## src/rtl/gcd_vector_sequencer.sv

```systemverilog
// Vector store plus playback/check engine for a GCD-style DUT: loads (a, b, expected z)
// triples, issues each one on io_a/io_b/io_e, checks io_z on io_v, and guards every vector with a timeout.
module gcd_vector_sequencer #(
   parameter int WIDTH   = 16,
   parameter int DEPTH   = 16,
   parameter int TIMEOUT = 1024,
   localparam int CW = $clog2(DEPTH + 1),
   localparam int IW = (DEPTH > 1) ? $clog2(DEPTH) : 1,
   localparam int TW = $clog2(TIMEOUT)
) (
   input  logic             clock_i,
   input  logic             reset_i,
   input  logic             load_en_i,
   input  logic [WIDTH-1:0] load_a_i,
   input  logic [WIDTH-1:0] load_b_i,
   input  logic [WIDTH-1:0] load_exp_i,
   input  logic             clear_i,
   input  logic             start_i,
   output logic [WIDTH-1:0] io_a_o,
   output logic [WIDTH-1:0] io_b_o,
   output logic             io_e_o,
   input  logic [WIDTH-1:0] io_z_i,
   input  logic             io_v_i,
   output logic             busy_o,
   output logic             done_o,
   output logic             pass_o,
   output logic             timeout_o,
   output logic             overflow_o,
   output logic [CW-1:0]    vec_count_o,
   output logic [CW-1:0]    mismatch_count_o,
   output logic [IW-1:0]    first_fail_o,
   output logic [1:0]       state_o
);

   typedef enum logic [1:0] {
      S_IDLE  = 2'd0,
      S_ISSUE = 2'd1,
      S_WAIT  = 2'd2,
      S_DONE  = 2'd3
   } state_t;

   state_t           state_q, state_d;
   logic [IW-1:0]    idx_q, idx_d;
   logic [TW-1:0]    cnt_q, cnt_d;
   logic [CW-1:0]    vec_count_q, vec_count_d;
   logic [CW-1:0]    mm_q, mm_d;
   logic [IW-1:0]    ff_q, ff_d;
   logic             to_q, to_d;
   logic             ovf_q, ovf_d;
   logic [WIDTH-1:0] io_a_q, io_a_d;
   logic [WIDTH-1:0] io_b_q, io_b_d;

   logic [WIDTH-1:0] mem_a [DEPTH];
   logic [WIDTH-1:0] mem_b [DEPTH];
   logic [WIDTH-1:0] mem_e [DEPTH];
   logic             we;
   logic [IW-1:0]    nxt_idx;
   logic             last;

   assign nxt_idx = idx_q + IW'(1);
   assign last    = ((CW'(idx_q) + CW'(1)) == vec_count_q);

   // Operand registers are loaded on entry to ISSUE so they are valid while io_e is high.
   always_comb begin
      state_d     = state_q;
      idx_d       = idx_q;
      cnt_d       = cnt_q;
      vec_count_d = vec_count_q;
      mm_d        = mm_q;
      ff_d        = ff_q;
      to_d        = to_q;
      ovf_d       = ovf_q;
      io_a_d      = io_a_q;
      io_b_d      = io_b_q;
      we          = 1'b0;
      case (state_q)
         S_IDLE, S_DONE: begin
            if (clear_i) begin
               vec_count_d = '0;
               ovf_d       = 1'b0;
               state_d     = S_IDLE;
            end else if (start_i && (vec_count_q != '0)) begin
               idx_d   = '0;
               mm_d    = '0;
               to_d    = 1'b0;
               ff_d    = '0;
               io_a_d  = mem_a[0];
               io_b_d  = mem_b[0];
               state_d = S_ISSUE;
            end else if (load_en_i) begin
               if (vec_count_q < CW'(DEPTH)) begin
                  we          = 1'b1;
                  vec_count_d = vec_count_q + CW'(1);
                  state_d     = S_IDLE;
               end else begin
                  ovf_d = 1'b1;
               end
            end
         end
         S_ISSUE: begin
            cnt_d   = '0;
            state_d = S_WAIT;
         end
         S_WAIT: begin
            if (io_v_i) begin
               if (io_z_i != mem_e[idx_q]) begin
                  mm_d = mm_q + CW'(1);
                  if (mm_q == '0) ff_d = idx_q;
               end
               if (last) begin
                  state_d = S_DONE;
               end else begin
                  idx_d   = nxt_idx;
                  io_a_d  = mem_a[nxt_idx];
                  io_b_d  = mem_b[nxt_idx];
                  state_d = S_ISSUE;
               end
            end else if (cnt_q == TW'(TIMEOUT - 1)) begin
               to_d = 1'b1;
               if (mm_q == '0) ff_d = idx_q;
               state_d = S_DONE;
            end else begin
               cnt_d = cnt_q + TW'(1);
            end
         end
         default: state_d = S_IDLE;
      endcase
   end

   always_ff @(posedge clock_i or posedge reset_i) begin
      if (reset_i) begin
         state_q     <= S_IDLE;
         idx_q       <= '0;
         cnt_q       <= '0;
         vec_count_q <= '0;
         mm_q        <= '0;
         ff_q        <= '0;
         to_q        <= 1'b0;
         ovf_q       <= 1'b0;
         io_a_q      <= '0;
         io_b_q      <= '0;
      end else begin
         state_q     <= state_d;
         idx_q       <= idx_d;
         cnt_q       <= cnt_d;
         vec_count_q <= vec_count_d;
         mm_q        <= mm_d;
         ff_q        <= ff_d;
         to_q        <= to_d;
         ovf_q       <= ovf_d;
         io_a_q      <= io_a_d;
         io_b_q      <= io_b_d;
      end
   end

   // Store contents are not reset; vec_count alone defines which entries are valid.
   always_ff @(posedge clock_i) begin
      if (we) begin
         mem_a[IW'(vec_count_q)] <= load_a_i;
         mem_b[IW'(vec_count_q)] <= load_b_i;
         mem_e[IW'(vec_count_q)] <= load_exp_i;
      end
   end

   assign io_a_o           = io_a_q;
   assign io_b_o           = io_b_q;
   assign io_e_o           = (state_q == S_ISSUE);
   assign busy_o           = (state_q == S_ISSUE) || (state_q == S_WAIT);
   assign done_o           = (state_q == S_DONE);
   assign pass_o           = (state_q == S_DONE) && (mm_q == '0) && !to_q;
   assign timeout_o        = to_q;
   assign overflow_o       = ovf_q;
   assign vec_count_o      = vec_count_q;
   assign mismatch_count_o = mm_q;
   assign first_fail_o     = ff_q;
   assign state_o          = state_q;

endmodule

```

## config.mk

```make
export PLATFORM = ihp-sg13g2
export DESIGN_NAME = gcd_vector_sequencer
export DESIGN_NICKNAME = d
export VERILOG_FILES = /design/src/rtl/gcd_vector_sequencer.sv
export SDC_FILE = /design/constraint.sdc
export NUM_CORES = 1
export LEC_CHECK = 0
export ABC_AREA = 0
export BUFFER_PORTS_ARGS = -buffer_cell sg13g2_buf_2
export CORE_MARGIN = 35
export CORE_UTILIZATION = 49
export DETAILED_ROUTE_END_ITERATION = 12
export GPL_ROUTABILITY_DRIVEN = 0
export GPL_TIMING_DRIVEN = 0
export PLACE_DENSITY = 0.68
export REMOVE_ABC_BUFFERS = 1
export SLEW_MARGIN = 20
export SYNTH_ARGS = -nofsm -noshare
export SYNTH_HDL_FRONTEND = slang
export SYNTH_SLANG_ARGS = --single-unit
```

## constraint.sdc

```tcl
create_clock -name clock_i -period 2.5 [get_ports clock_i]
set_input_delay 0.125 -clock clock_i [delete_from_list [all_inputs] [get_ports clock_i]]
set_output_delay 0.125 -clock clock_i [all_outputs]
set_load 0.01 [all_outputs]
```

==> out/metrics.csv, run 1 <==
stage,metric,value,unit
timing,skew,0.0112,ns
logic_synthesis,synth_warnings,1,
timing,whs,0.115,ns
floorplan,rows,100,
worst_hold_path,hp-class,input pin to register,
finish,layout-drive-gt1-share,0.115,
power_and_ir_drop,p_int,34.5,mW
place,hpwlAfterDp,120000,um
timing,max_freq,409,MHz
power_and_ir_drop,power_leakage,4380,nW
logic_synthesis,synthCells,2722,
detailed_routing,drt_iter0_markers,1199,
clock_network,clk_path_buf_depth,3,
setup_path,timing.rr.end,mismatch_count_o[0],
power_and_ir_drop,powerDensity,511,nW/um^2
setup_path,cp-end-kind,register,
setup_path,rrSetupSlack,0.06,ns
setup_path,timing.rr.start,idx_q[0],
clock_network,h-tree-depth,4,
clock_network,clk_pin_slew,0.03,ns
floorplan,tapCellCount,0,
global_routing,track_usage,0.0984,
clock_network,root_buffer,buf_16,
power_and_ir_drop,peakVddDrop,16000,uV
timing,hold_viol,0,
finish,nets,3909,
timing,drv_fanout,1,
detailed_routing,metal4_length,3110,um
floorplan,io_pins,124,
setup_path,worst_ep_required_time,2.74,ns
timing,tightest_slew,0.459,ns
detailed_routing,drt-total-wl,161000,um
power_and_ir_drop,switchingPower,8.85,mW
setup_path,path_class,register to register,
global_routing,grt_max_degree,17,
finish,area_growth,17.5,%
timing,max_slew_margin,0.817,
floorplan,core,145000,um^2
global_routing,grt_overflow,0,
setup_path,reg2regPathDepth,14,
power_and_ir_drop,p_total,43.4,mW
timing,setup_viol,0,
logic_synthesis,seq_area_frac_synth,0.564,
power_and_ir_drop,power_frac_seq,0.524,
global_routing,grt_first_pass_wirelength,229000,um
detailed_routing,vias,24500,
power_and_ir_drop,netSwitchingFraction,0.204,
detailed_routing,viasPerCell,6.36,
finish,fillers,6868,
logic_synthesis,avgSynthCellArea,26.5,um^2
floorplan,die_w,454,um
place,dpl_worst_slack,-2.13,ns
clock_network,numCtsBuffers,121,
detailed_routing,wl_metal3,72600,um
detailed_routing,drc_errors,0,
power_and_ir_drop,p_clk_frac,0.264,
detailed_routing,dr.pass1.iters,5,
status,status,finished with violations,
setup_path,arrival,2.68,ns
detailed_routing,avgRoutedWirePerCell,41.8,um
worst_hold_path,hold_start,load_a_i[11],
setup_path,cp_max_fo,8,
timing,layout_setup_ws,0.0569,ns
logic_synthesis,synth_seq_cells,832,
floorplan,die_area,206000,um^2
place,port_buffers,123,
global_routing,grt_pass1_vias,26200,
job,max-cap-violations,0,
global_routing,antenna_found_initial,1,
timing,final.period_utilization,0.977,
timing,maxSlewViolCount,0,
clock_network,cts_tree,done,
setup_path,startpoint_type,register,
detailed_routing,metal2_length,84900,um
power_and_ir_drop,p_comb_frac,0.212,
status,violations,max-fanout violations,
clock_network,cts.sinks,832,
worst_hold_path,hold_end,mem_a[0][11],
logic_synthesis,yosysUniqueCellTypes,39,
timing,tns,0,ns
detailed_routing,ant_nets,0,
worst_hold_path,hold_depth,3,
finish,diodes,0,
timing,fin_crit,2.44,ns
logic_synthesis,syn-cell-area,72200,um^2
floorplan,fp.dieH,454,um
finish,utilization,0.585,
clock_network,clock_latency,0.36,ns
floorplan,initial_utilization,0.498,
logic_synthesis,synthFlopType,dfrbpq_1,
-- state kept, by name (all words and copies together), names as in the netlist --
signal,flops
mem_a,256
mem_b,256
mem_e,256
io_a_o,16
io_b_o,16
cnt_q,10
mismatch_count_o,5
vec_count_o,5
first_fail_o,4
idx_q,4
state_o,2
overflow_o,1
timeout_o,1
-- routing by layer --
layer | part of all wire | GRT usage | up-vias
Metal4 | 0.019 | 0.000654 | 9
Metal5 | 0.0013 | 0.000389 | -
Metal2 | 0.53 | 0.236 | 11800
Metal3 | 0.45 | 0.163 | 442
Metal1 | - | - | 12200
-- power groups by stage --
stage / registers (mW) / logic, mW / clock network (mW)
4_1_cts: 22.7 / 9.06 / 11.5
3_3_place_gp: 23.1 / 9.03 / 0
2_1_floorplan: 23.0 / 7.83 / 0
5_1_grt: 22.9 / 9.83 / 11.9
6_report: 22.7 / 9.21 / 11.5
3_5_place_dp: 22.9 / 8.84 / 0
-- how the worst max path moves through the flow --
stage / startpoint / to / slack, ns / cells after the start
finish: idx_q[0] / mismatch_count_o[0] / 0.06 / 14
floorplan: idx_q[1] / idx_q[0] / -5.51 / 8
detailed placement: idx_q[1] / io_b_o[4] / -2.13 / 18
global placement: idx_q[1] / io_b_o[14] / -10.89 / 7
CTS: idx_q[3] / io_a_o[1] / 0.0004 / 15
global route: idx_q[1] / mismatch_count_o[0] / -0.01 / 14
-- synth_stat cells, drive strengths merged, types with 10 or more instances --
master | number | area [um^2]
and3 | 10 | 127
buf | 320 | 4050
inv | 20 | 120
mux4 | 188 | 7160
a21oi | 65 | 601
nor3 | 20 | 203
xnor2 | 13 | 189
nor4 | 13 | 142
nand2 | 93 | 682
xor2 | 11 | 160
and2 | 21 | 191
mux2 | 838 | 15200
a22oi | 15 | 163
nand3 | 25 | 227
dfrbpq | 832 | 40800
nor2 | 74 | 559
o21ai | 79 | 717
nand4 | 16 | 174
nand2b | 21 | 191
-- cells in the final DEF (no fill, tap or decap), types with 20 or more instances in the layout --
cell / count
nor2_1: 68
buf_1: 248
o21ai_1: 79
buf_4: 46
buf_16: 129
buf_2: 214
tiehi: 768
nand2b_1: 21
mux2_1: 838
buf_8: 23
nand3_1: 25
mux4_1: 188
nand2_1: 91
a21oi_1: 63
dfrbpq_1: 830
and2_1: 20
-- cell families after synthesis --
logic type      Yosys count  share of synthesized area
compound gates          173                     0.0232
xor+xnor                 24                    0.00482
buf+inv                 340                     0.0577
flops                   832                      0.564
mux                    1026                      0.310
other cells               1                   0.000101
simple gates            326                     0.0399
-- stage by stage --
| stage | cells | cell area [um^2] |
|---|---|---|
| 3_5_place_dp | 3687 | 77700 |
| 3_3_place_gp | 3292 | 74800 |
| 5_1_grt | 3845 | 84900 |
| 6_report | 3845 | 84900 |
| 4_1_cts | 3839 | 84400 |
| 2_1_floorplan | 3169 | 73700 |
-- worst max-delay path: stages, from the launching register on --
cell	delay (ns)
dfrbpq_1	0.26
buf_8	0.13
buf_4	0.13
buf_8	0.12
inv_4	0.09
buf_8	0.12
mux4_1	0.23
mux2_1	0.17
a221oi_1	0.16
nand4_1	0.23
nor4_2	0.18
buf_2	0.14
buf_4	0.13
a21oi_1	0.08
mux2_1	0.14
-- cell type report --
class	instances	area [um^2]	area share
Tie cell	768	5570	0.0657
Multi-Input combinational cell	1549	27300	0.322
Timing Repair Buffer	547	5210	0.0614
Sequential cell	832	40800	0.480
Inverter	20	138	0.00163
Clock buffer	129	5850	0.0690
-- timing repair --
item / in CTS / in global routing
gates resized for setup: 173 / 78
hold buffers: 16 / 0
setup buffers: 14 / 6
pin swaps: 5 / 3
endpoints found under the hold margin: 18 / 0
endpoints found under the setup margin: 774 / 539
Note: power is estimated with default switching activity, not from simulation.
==> inputs of run 2 (changes only) <==
--- a/config.mk
+++ b/config.mk
@@ -6,13 +6,13 @@
 export NUM_CORES = 1
 export LEC_CHECK = 0
 export ABC_AREA = 0
-export BUFFER_PORTS_ARGS = -buffer_cell sg13g2_buf_2
 export CORE_MARGIN = 35
 export CORE_UTILIZATION = 49
 export DETAILED_ROUTE_END_ITERATION = 12
+export DONT_BUFFER_PORTS = 1
 export GPL_ROUTABILITY_DRIVEN = 0
 export GPL_TIMING_DRIVEN = 0
-export PLACE_DENSITY = 0.68
+export PLACE_DENSITY = 0.67
 export REMOVE_ABC_BUFFERS = 1
 export SLEW_MARGIN = 20
 export SYNTH_ARGS = -nofsm -noshare
==> run 2 against run 1 <==
  * The run still ends with max-fanout violations unresolved
  * Sequential power about the same
  * Wire length rose by 0.59%
  * Power down 0.26%
  * Utilization down 0.15 points
  * Sequential share of layout area up 0.12 points
  * Die area is the same
  * Critical endpoint is now mem_e[3][9]
  * Largest cell class unchanged
==> out/metrics.csv, run 2 (synthesis gave the netlist of run 1 again) <==
stage,metric,value,unit,change
place,hpwlAfterDp,117000,um,-2.6%
finish,layout-drive-gt1-share,0.0835,,-0.0315
setup_path,startpoint_type,register,,
power_and_ir_drop,p_total,43.3,mW,-0.26%
setup_path,crit_buf_inv,5,,-2
timing,tightest_slew,0.464,ns,+0.00477 ns
clock_network,root_buffer,buf_16,,
power_and_ir_drop,power_leakage,4410,nW,+0.62%
finish,reg.largest.list,"mem_a: 256 flops, mem_b: 256 flops, mem_e: 256 flops",,
setup_path,rrSetupSlack,0.05,ns,about the same
clock_network,cts.sinks,832,,unchanged
timing,drv_fanout,1,,unchanged
setup_path,crit_end,mem_e[3][9],,
clock_network,cts_tree,done,,
detailed_routing,wl_metal3,73500,um,+1.3%
floorplan,io_pins,124,,unchanged
detailed_routing,metal2_length,84400,um,-0.59%
detailed_routing,drc_errors,0,,unchanged
finish,most-common-layout-cells,"mux2_1 (838), dfrbpq_1 (828), tiehi (768)",,
timing,maxSlewViolCount,0,,unchanged
detailed_routing,vias,24400,,-0.090%
clock_network,clk_pin_slew,0.03,ns,about the same
global_routing,antenna_found_initial,3,,+2
floorplan,initial_utilization,0.498,,unchanged
setup_path,slowest_stage,buf_1,,
floorplan,tapCellCount,0,,unchanged
floorplan,die_area,206000,um^2,unchanged
detailed_routing,ant_nets,0,,unchanged
floorplan,rows,100,,unchanged
detailed_routing,metal4_length,3490,um,+12%
global_routing,grt_max_degree,17,,unchanged
timing,max_freq,409,MHz,-0.10%
finish,nets,3826,,-2.1%
clock_network,clk_path_buf_depth,3,,unchanged
setup_path,path_class,register to register,,
setup_path,path_delay_family,buffers and inverters,,
finish,regArea,40800,um^2,about the same
finish,area_growth,17.2,%,
floorplan,die_w,454,um,unchanged
finish,final_common_cell,mux2_1,,
power_and_ir_drop,powerDensity,511,nW/um^2,about the same
detailed_routing,dr.pass1.iters,4,,-1
clock_network,h-tree-depth,4,,unchanged
timing,fin_crit,2.45,ns,+0.00255 ns
place,place_area,75900,um^2,-2.4%
status,status,finished with violations,,
setup_path,timing.rr.end,mem_e[3][9],,
detailed_routing,drt-total-wl,162000,um,+0.59%
setup_path,cp_max_fo,9,,+1
finish,utilization,0.584,,-0.00145
detailed_routing,drt_iter0_markers,1291,,+7.7%
setup_path,cp-end-kind,register,,
setup_path,critPathLaunch,state_o[1],,
place,port_buffers,0,,-100%
setup_path,worst_ep_required_time,2.73,ns,about the same
timing,max_slew_margin,0.815,,-0.00190
finish,stdcell_area,84600,um^2,-0.25%
setup_path,crit_top_cell,nor3_2,,
setup_path,arrival,2.68,ns,about the same
job,max-cap-violations,0,,unchanged
timing,final.period_utilization,0.978,,+0.00102
place,dpl_worst_slack,-2.02,ns,+0.109 ns
timing,skew,0.0113,ns,+0.000183 ns
setup_path,worstPathCellList,"inv_1, nor2_2, buf_4, nor2_1, inv_2, nor3_2, nand2_2, or2_1, nor3_2, buf_1, buf_2, mux2_1",,
timing,setup_viol,0,,unchanged
timing,rsz0062_at_grt,true,,
power_and_ir_drop,peakVddDrop,12100,uV,-24%
global_routing,grt_overflow,0,,unchanged
floorplan,fp.dieH,454,um,unchanged
timing,layout_setup_ws,0.0543,ns,-0.00255 ns
detailed_routing,viasPerCell,6.50,,+2.1%
global_routing,grt_first_pass_wirelength,225000,um,-1.8%
timing,tns,0,ns,unchanged
global_routing,grt_pass1_vias,25200,,-3.7%
status,violations,max-fanout violations,,
clock_network,numCtsBuffers,121,,unchanged
setup_path,cp_num_cells,12,,-2
finish,fillers,6851,,-0.25%
setup_path,timing.rr.start,state_o[1],,
global_routing,track_usage,0.0966,,-0.00174
floorplan,core,145000,um^2,unchanged
worst_hold_path,hp-class,input pin to register,,
detailed_routing,avgRoutedWirePerCell,43.0,um,+2.8%
setup_path,max_stage_delay,0.29,ns,+0.03 ns
setup_path,reg2regPathDepth,12,,-2
clock_network,clock_latency,0.36,ns,about the same
timing,hold_viol,0,,unchanged
finish,multiInputGateArea,27300,um^2,+0.11%
-- run 2: metal layers --
layer,track usage,share of wire,vias up
Metal1,-,-,12100
Metal2,0.231,0.52,11800
Metal3,0.160,0.45,525
Metal4,0.00111,0.022,21
Metal5,0.000633,0.0018,-
-- run 2: final cells by class --
cell class,instances,share of cell area
repair buffers,464,0.0587
diodes,2,0.000129
flip-flops and latches,832,0.482
multi-input cells,1549,0.323
tie cells,768,0.0659
inverters,20,0.00146
clock buffers,129,0.0691
-- run 2: worst min-delay path, stage by stage --
cell	delay (ns)
o21ai_1	0.05
a21oi_2	0.09
nand2_1	0.05
a21oi_1	0.06
-- run 2: worst min path at each step --
stage | startpoint | end | depth (start not counted)
after floorplan | io_v_i | first_fail_o[3] | 2
after global placement | load_exp_i[7] | mem_e[3][7] | 1
after detailed placement | load_a_i[11] | mem_a[0][11] | 1
after CTS | start_i | state_o[0] | 4
after global routing | start_i | state_o[0] | 4
final | start_i | state_o[0] | 4
-- run 2: repair_timing --
item                                   4_1_cts  5_1_grt
setup buffers                               13        8
pin swaps                                    7       12
endpoints found under the hold margin      782        0
gates cloned                                 0        0
setup endpoints to repair                  814      405
gates resized for setup                    182       89
hold buffers                                53        0
-- run 2: power by group --
part / switching (mW) / internal (mW)
clock: 3.96 / 7.48
sequential: 1.13 / 21.7
combinational: 3.73 / 5.23
-- run 2: through the flow --
| step | hold WS [ns] | instances |
|---|---|---|
| floorplan | 0.254 | 3169 |
| global placement | 0.268 | 3169 |
| detailed placement | 0.268 | 3466 |
| CTS | 0.0594 | 3656 |
| global route | 0.00356 | 3764 |
| finish | 0.0628 | 3764 |
==> inputs of run 3 (changes only) <==
--- a/config.mk
+++ b/config.mk
@@ -6,6 +6,7 @@
 export NUM_CORES = 1
 export LEC_CHECK = 0
 export ABC_AREA = 0
+export CORE_ASPECT_RATIO = 1.5
 export CORE_MARGIN = 35
 export CORE_UTILIZATION = 49
 export DETAILED_ROUTE_END_ITERATION = 12
==> run 3 against run 2 <==
  * First-iteration DRC count rose by 7.7%
  * Via count fell by 0.32%
  * Clock power barely moved
  * Sequential power barely moved
  * The run still ends with max-fanout violations unresolved
  * Count of clock-buffer cells in the layout did not move
  * Die area rose by 0.54%
  * Clock skew rose by 0.0031 ns
  * Fmax rose by 2.4%
  * Power fell by 0.22%
  * Largest power group unchanged
  * Hold slack improved by 0.13 ns
==> out/metrics.csv, run 3 (synthesis gave the netlist of run 1 again) <==
stage,metric,value,unit,change
finish,most-common-layout-cells,"mux2_1 (838), dfrbpq_1 (829), tiehi (768)",,
floorplan,die_area,207000,um^2,+0.54%
power_and_ir_drop,power_leakage,4450,nW,+0.79%
detailed_routing,drc_errors,0,,unchanged
setup_path,timing.rr.start,vec_count_o[2],,
global_routing,grt_first_pass_wirelength,228000,um,+1.2%
setup_path,max_stage_delay,0.36,ns,+0.07 ns
clock_network,h-tree-depth,4,,unchanged
setup_path,startpoint_type,register,,
worst_hold_path,hold_depth,4,,unchanged
place,hpwlAfterDp,118000,um,+1.0%
place,port_buffers,0,,unchanged
floorplan,core,146000,um^2,+0.37%
clock_network,clock_latency,0.37,ns,about the same
timing,tightest_slew,0.493,ns,+0.0296 ns
power_and_ir_drop,peakVddDrop,25400,uV,+110%
global_routing,grt_overflow,0,,unchanged
floorplan,die_w,383,um,-16%
finish,finalNonFillerCells,3756,,-0.21%
worst_hold_path,hp-class,input pin to register,,
global_routing,grt_max_degree,17,,unchanged
global_routing,grt_pass1_vias,25400,,+0.73%
timing,maxSlewViolCount,0,,unchanged
finish,reg.largest.list,"mem_a: 256 flops, mem_b: 256 flops, mem_e: 256 flops",,
finish,area_growth,16.6,%,
floorplan,io_pins,124,,unchanged
finish,layout-drive-gt1-share,0.0777,,-0.00572
timing,final.period_utilization,0.955,,-0.0232
power_and_ir_drop,p_total,43.2,mW,-0.22%
place,dp.cells,3466,,unchanged
clock_network,cts.sinks,832,,unchanged
finish,nets,3820,,-0.16%
status,status,finished with violations,,
setup_path,crit_top_cell,buf_1,,
floorplan,rows,123,,+23%
floorplan,initial_utilization,0.496,,-0.00184
floorplan,fp.dieH,540,um,+19%
timing,drv_fanout,1,,unchanged
setup_path,rrSetupSlack,0.11,ns,+0.06 ns
global_routing,track_usage,0.0983,,+0.00170
setup_path,arrival,2.63,ns,-0.05 ns
timing,hold_viol,0,,unchanged
timing,whs,0.196,ns,+0.133 ns
detailed_routing,dr.pass1.iters,4,,unchanged
timing,max_freq,419,MHz,+2.4%
setup_path,timing.rr.end,mem_b[14][6],,
setup_path,path_delay_family,buffers and inverters,,
finish,diodes,0,,-2
setup_path,reg2regPathDepth,10,,-2
timing,fin_crit,2.39,ns,-0.0580 ns
clock_network,clk_pin_slew,0.03,ns,about the same
floorplan,tapCellCount,0,,unchanged
setup_path,path_class,register to register,,
timing,setup_viol,0,,unchanged
detailed_routing,drt_iter0_markers,1391,,+7.7%
timing,skew,0.0144,ns,+0.00308 ns
detailed_routing,ant_nets,0,,unchanged
setup_path,worstPathCellList,"buf_1, or4_1, o21ai_1, a21oi_2, or3_1, nor3_2, nand3_1, buf_1, buf_1, mux2_1",,
setup_path,cp_max_fo,8,,-1
setup_path,worst_ep_required_time,2.74,ns,about the same
global_routing,antenna_found_initial,4,,+1
detailed_routing,avgRoutedWirePerCell,43.4,um,+1.1%
setup_path,slowest_stage,buf_1,,
job,max-cap-violations,0,,unchanged
detailed_routing,drt-total-wl,163000,um,+0.88%
setup_path,crit_buf_inv,3,,-2
finish,stdcell_area,84200,um^2,-0.54%
worst_hold_path,hold_start,clear_i,,
detailed_routing,vias,24400,,-0.32%
clock_network,numCtsBuffers,121,,unchanged
detailed_routing,viasPerCell,6.49,,-0.11%
status,violations,max-fanout violations,,
finish,final_common_cell,mux2_1,,
setup_path,cp-end-kind,register,,
clock_network,cts_tree,done,,
power_and_ir_drop,powerDensity,513,nW/um^2,+0.33%
finish,utilization,0.579,,-0.00532
worst_hold_path,hold_end,mismatch_count_o[1],,
timing,max_slew_margin,0.803,,-0.0118
clock_network,clk_path_buf_depth,3,,unchanged
place,place_area,75900,um^2,unchanged
clock_network,root_buffer,buf_16,,
-- run 3: cell count changes in the layout (fill, tap and decap cells not counted), sizes merged --
cell,delta
antennanp,-2
dlygate4sd3,-1
buf,-5
-- run 3: area by class of cell --
cell class	instances	area, um^2
repair buffers	458	4550
tie cells	768	5570
inverters	20	129
flip-flops and latches	832	40800
fillers	6967	61300
clock buffers	129	5850
multi-input cells	1549	27300
-- run 3: power by group --
group          total, mW  internal [mW]  switching (mW)
clock network       11.4           7.48            3.93
logic               8.91           5.12            3.79
registers           22.9           21.7            1.13
total               43.2           34.3            8.85
-- run 3: how the worst max path moves through the flow --
stage / startpoint / to / slack [ns] / cells past startpoint
floorplan: idx_q[1] / idx_q[0] / -5.51 / 8
global placement: idx_q[1] / idx_q[0] / -11.18 / 8
detailed placement: idx_q[1] / io_b_o[12] / -2.26 / 17
CTS: state_o[1] / mem_e[3][15] / 0.001 / 12
global route: idx_q[3] / first_fail_o[0] / -0.003 / 13
finish: vec_count_o[2] / mem_b[14][6] / 0.11 / 10
-- run 3: worst reg2reg max path: cells and delay by family, from the launching register on --
kind	cells	stage delay [ns]
buffers and inverters	3	0.79
muxes	1	0.22
and+or+nand+nor	4	0.75
AOI/OAI and AO/OA	2	0.29
DFF	1	0.22
-- run 3: routing by layer --
metal   wire (um)  track usage
Metal5         97            0
Metal2      86200        0.239
Metal3      71700        0.158
Metal4       5110      0.00440
-- run 3: timing repair --
action	CTS	global route
setup buffers	11	10
pin swaps	9	6
hold buffers	52	0
hold endpoints to repair	783	0
endpoints found under the setup margin	813	577
gates resized for setup	147	67
-- run 3: stage by stage --
step | setup TNS [ns] | setup slack [ns]
4_1_cts | 0 | 0.00132
6_report | 0 | 0.112
5_1_grt | -0.00272 | -0.00272
3_5_place_dp | -397.59 | -2.26
2_1_floorplan | -474.67 | -5.51
3_3_place_gp | -2381.72 | -11.18
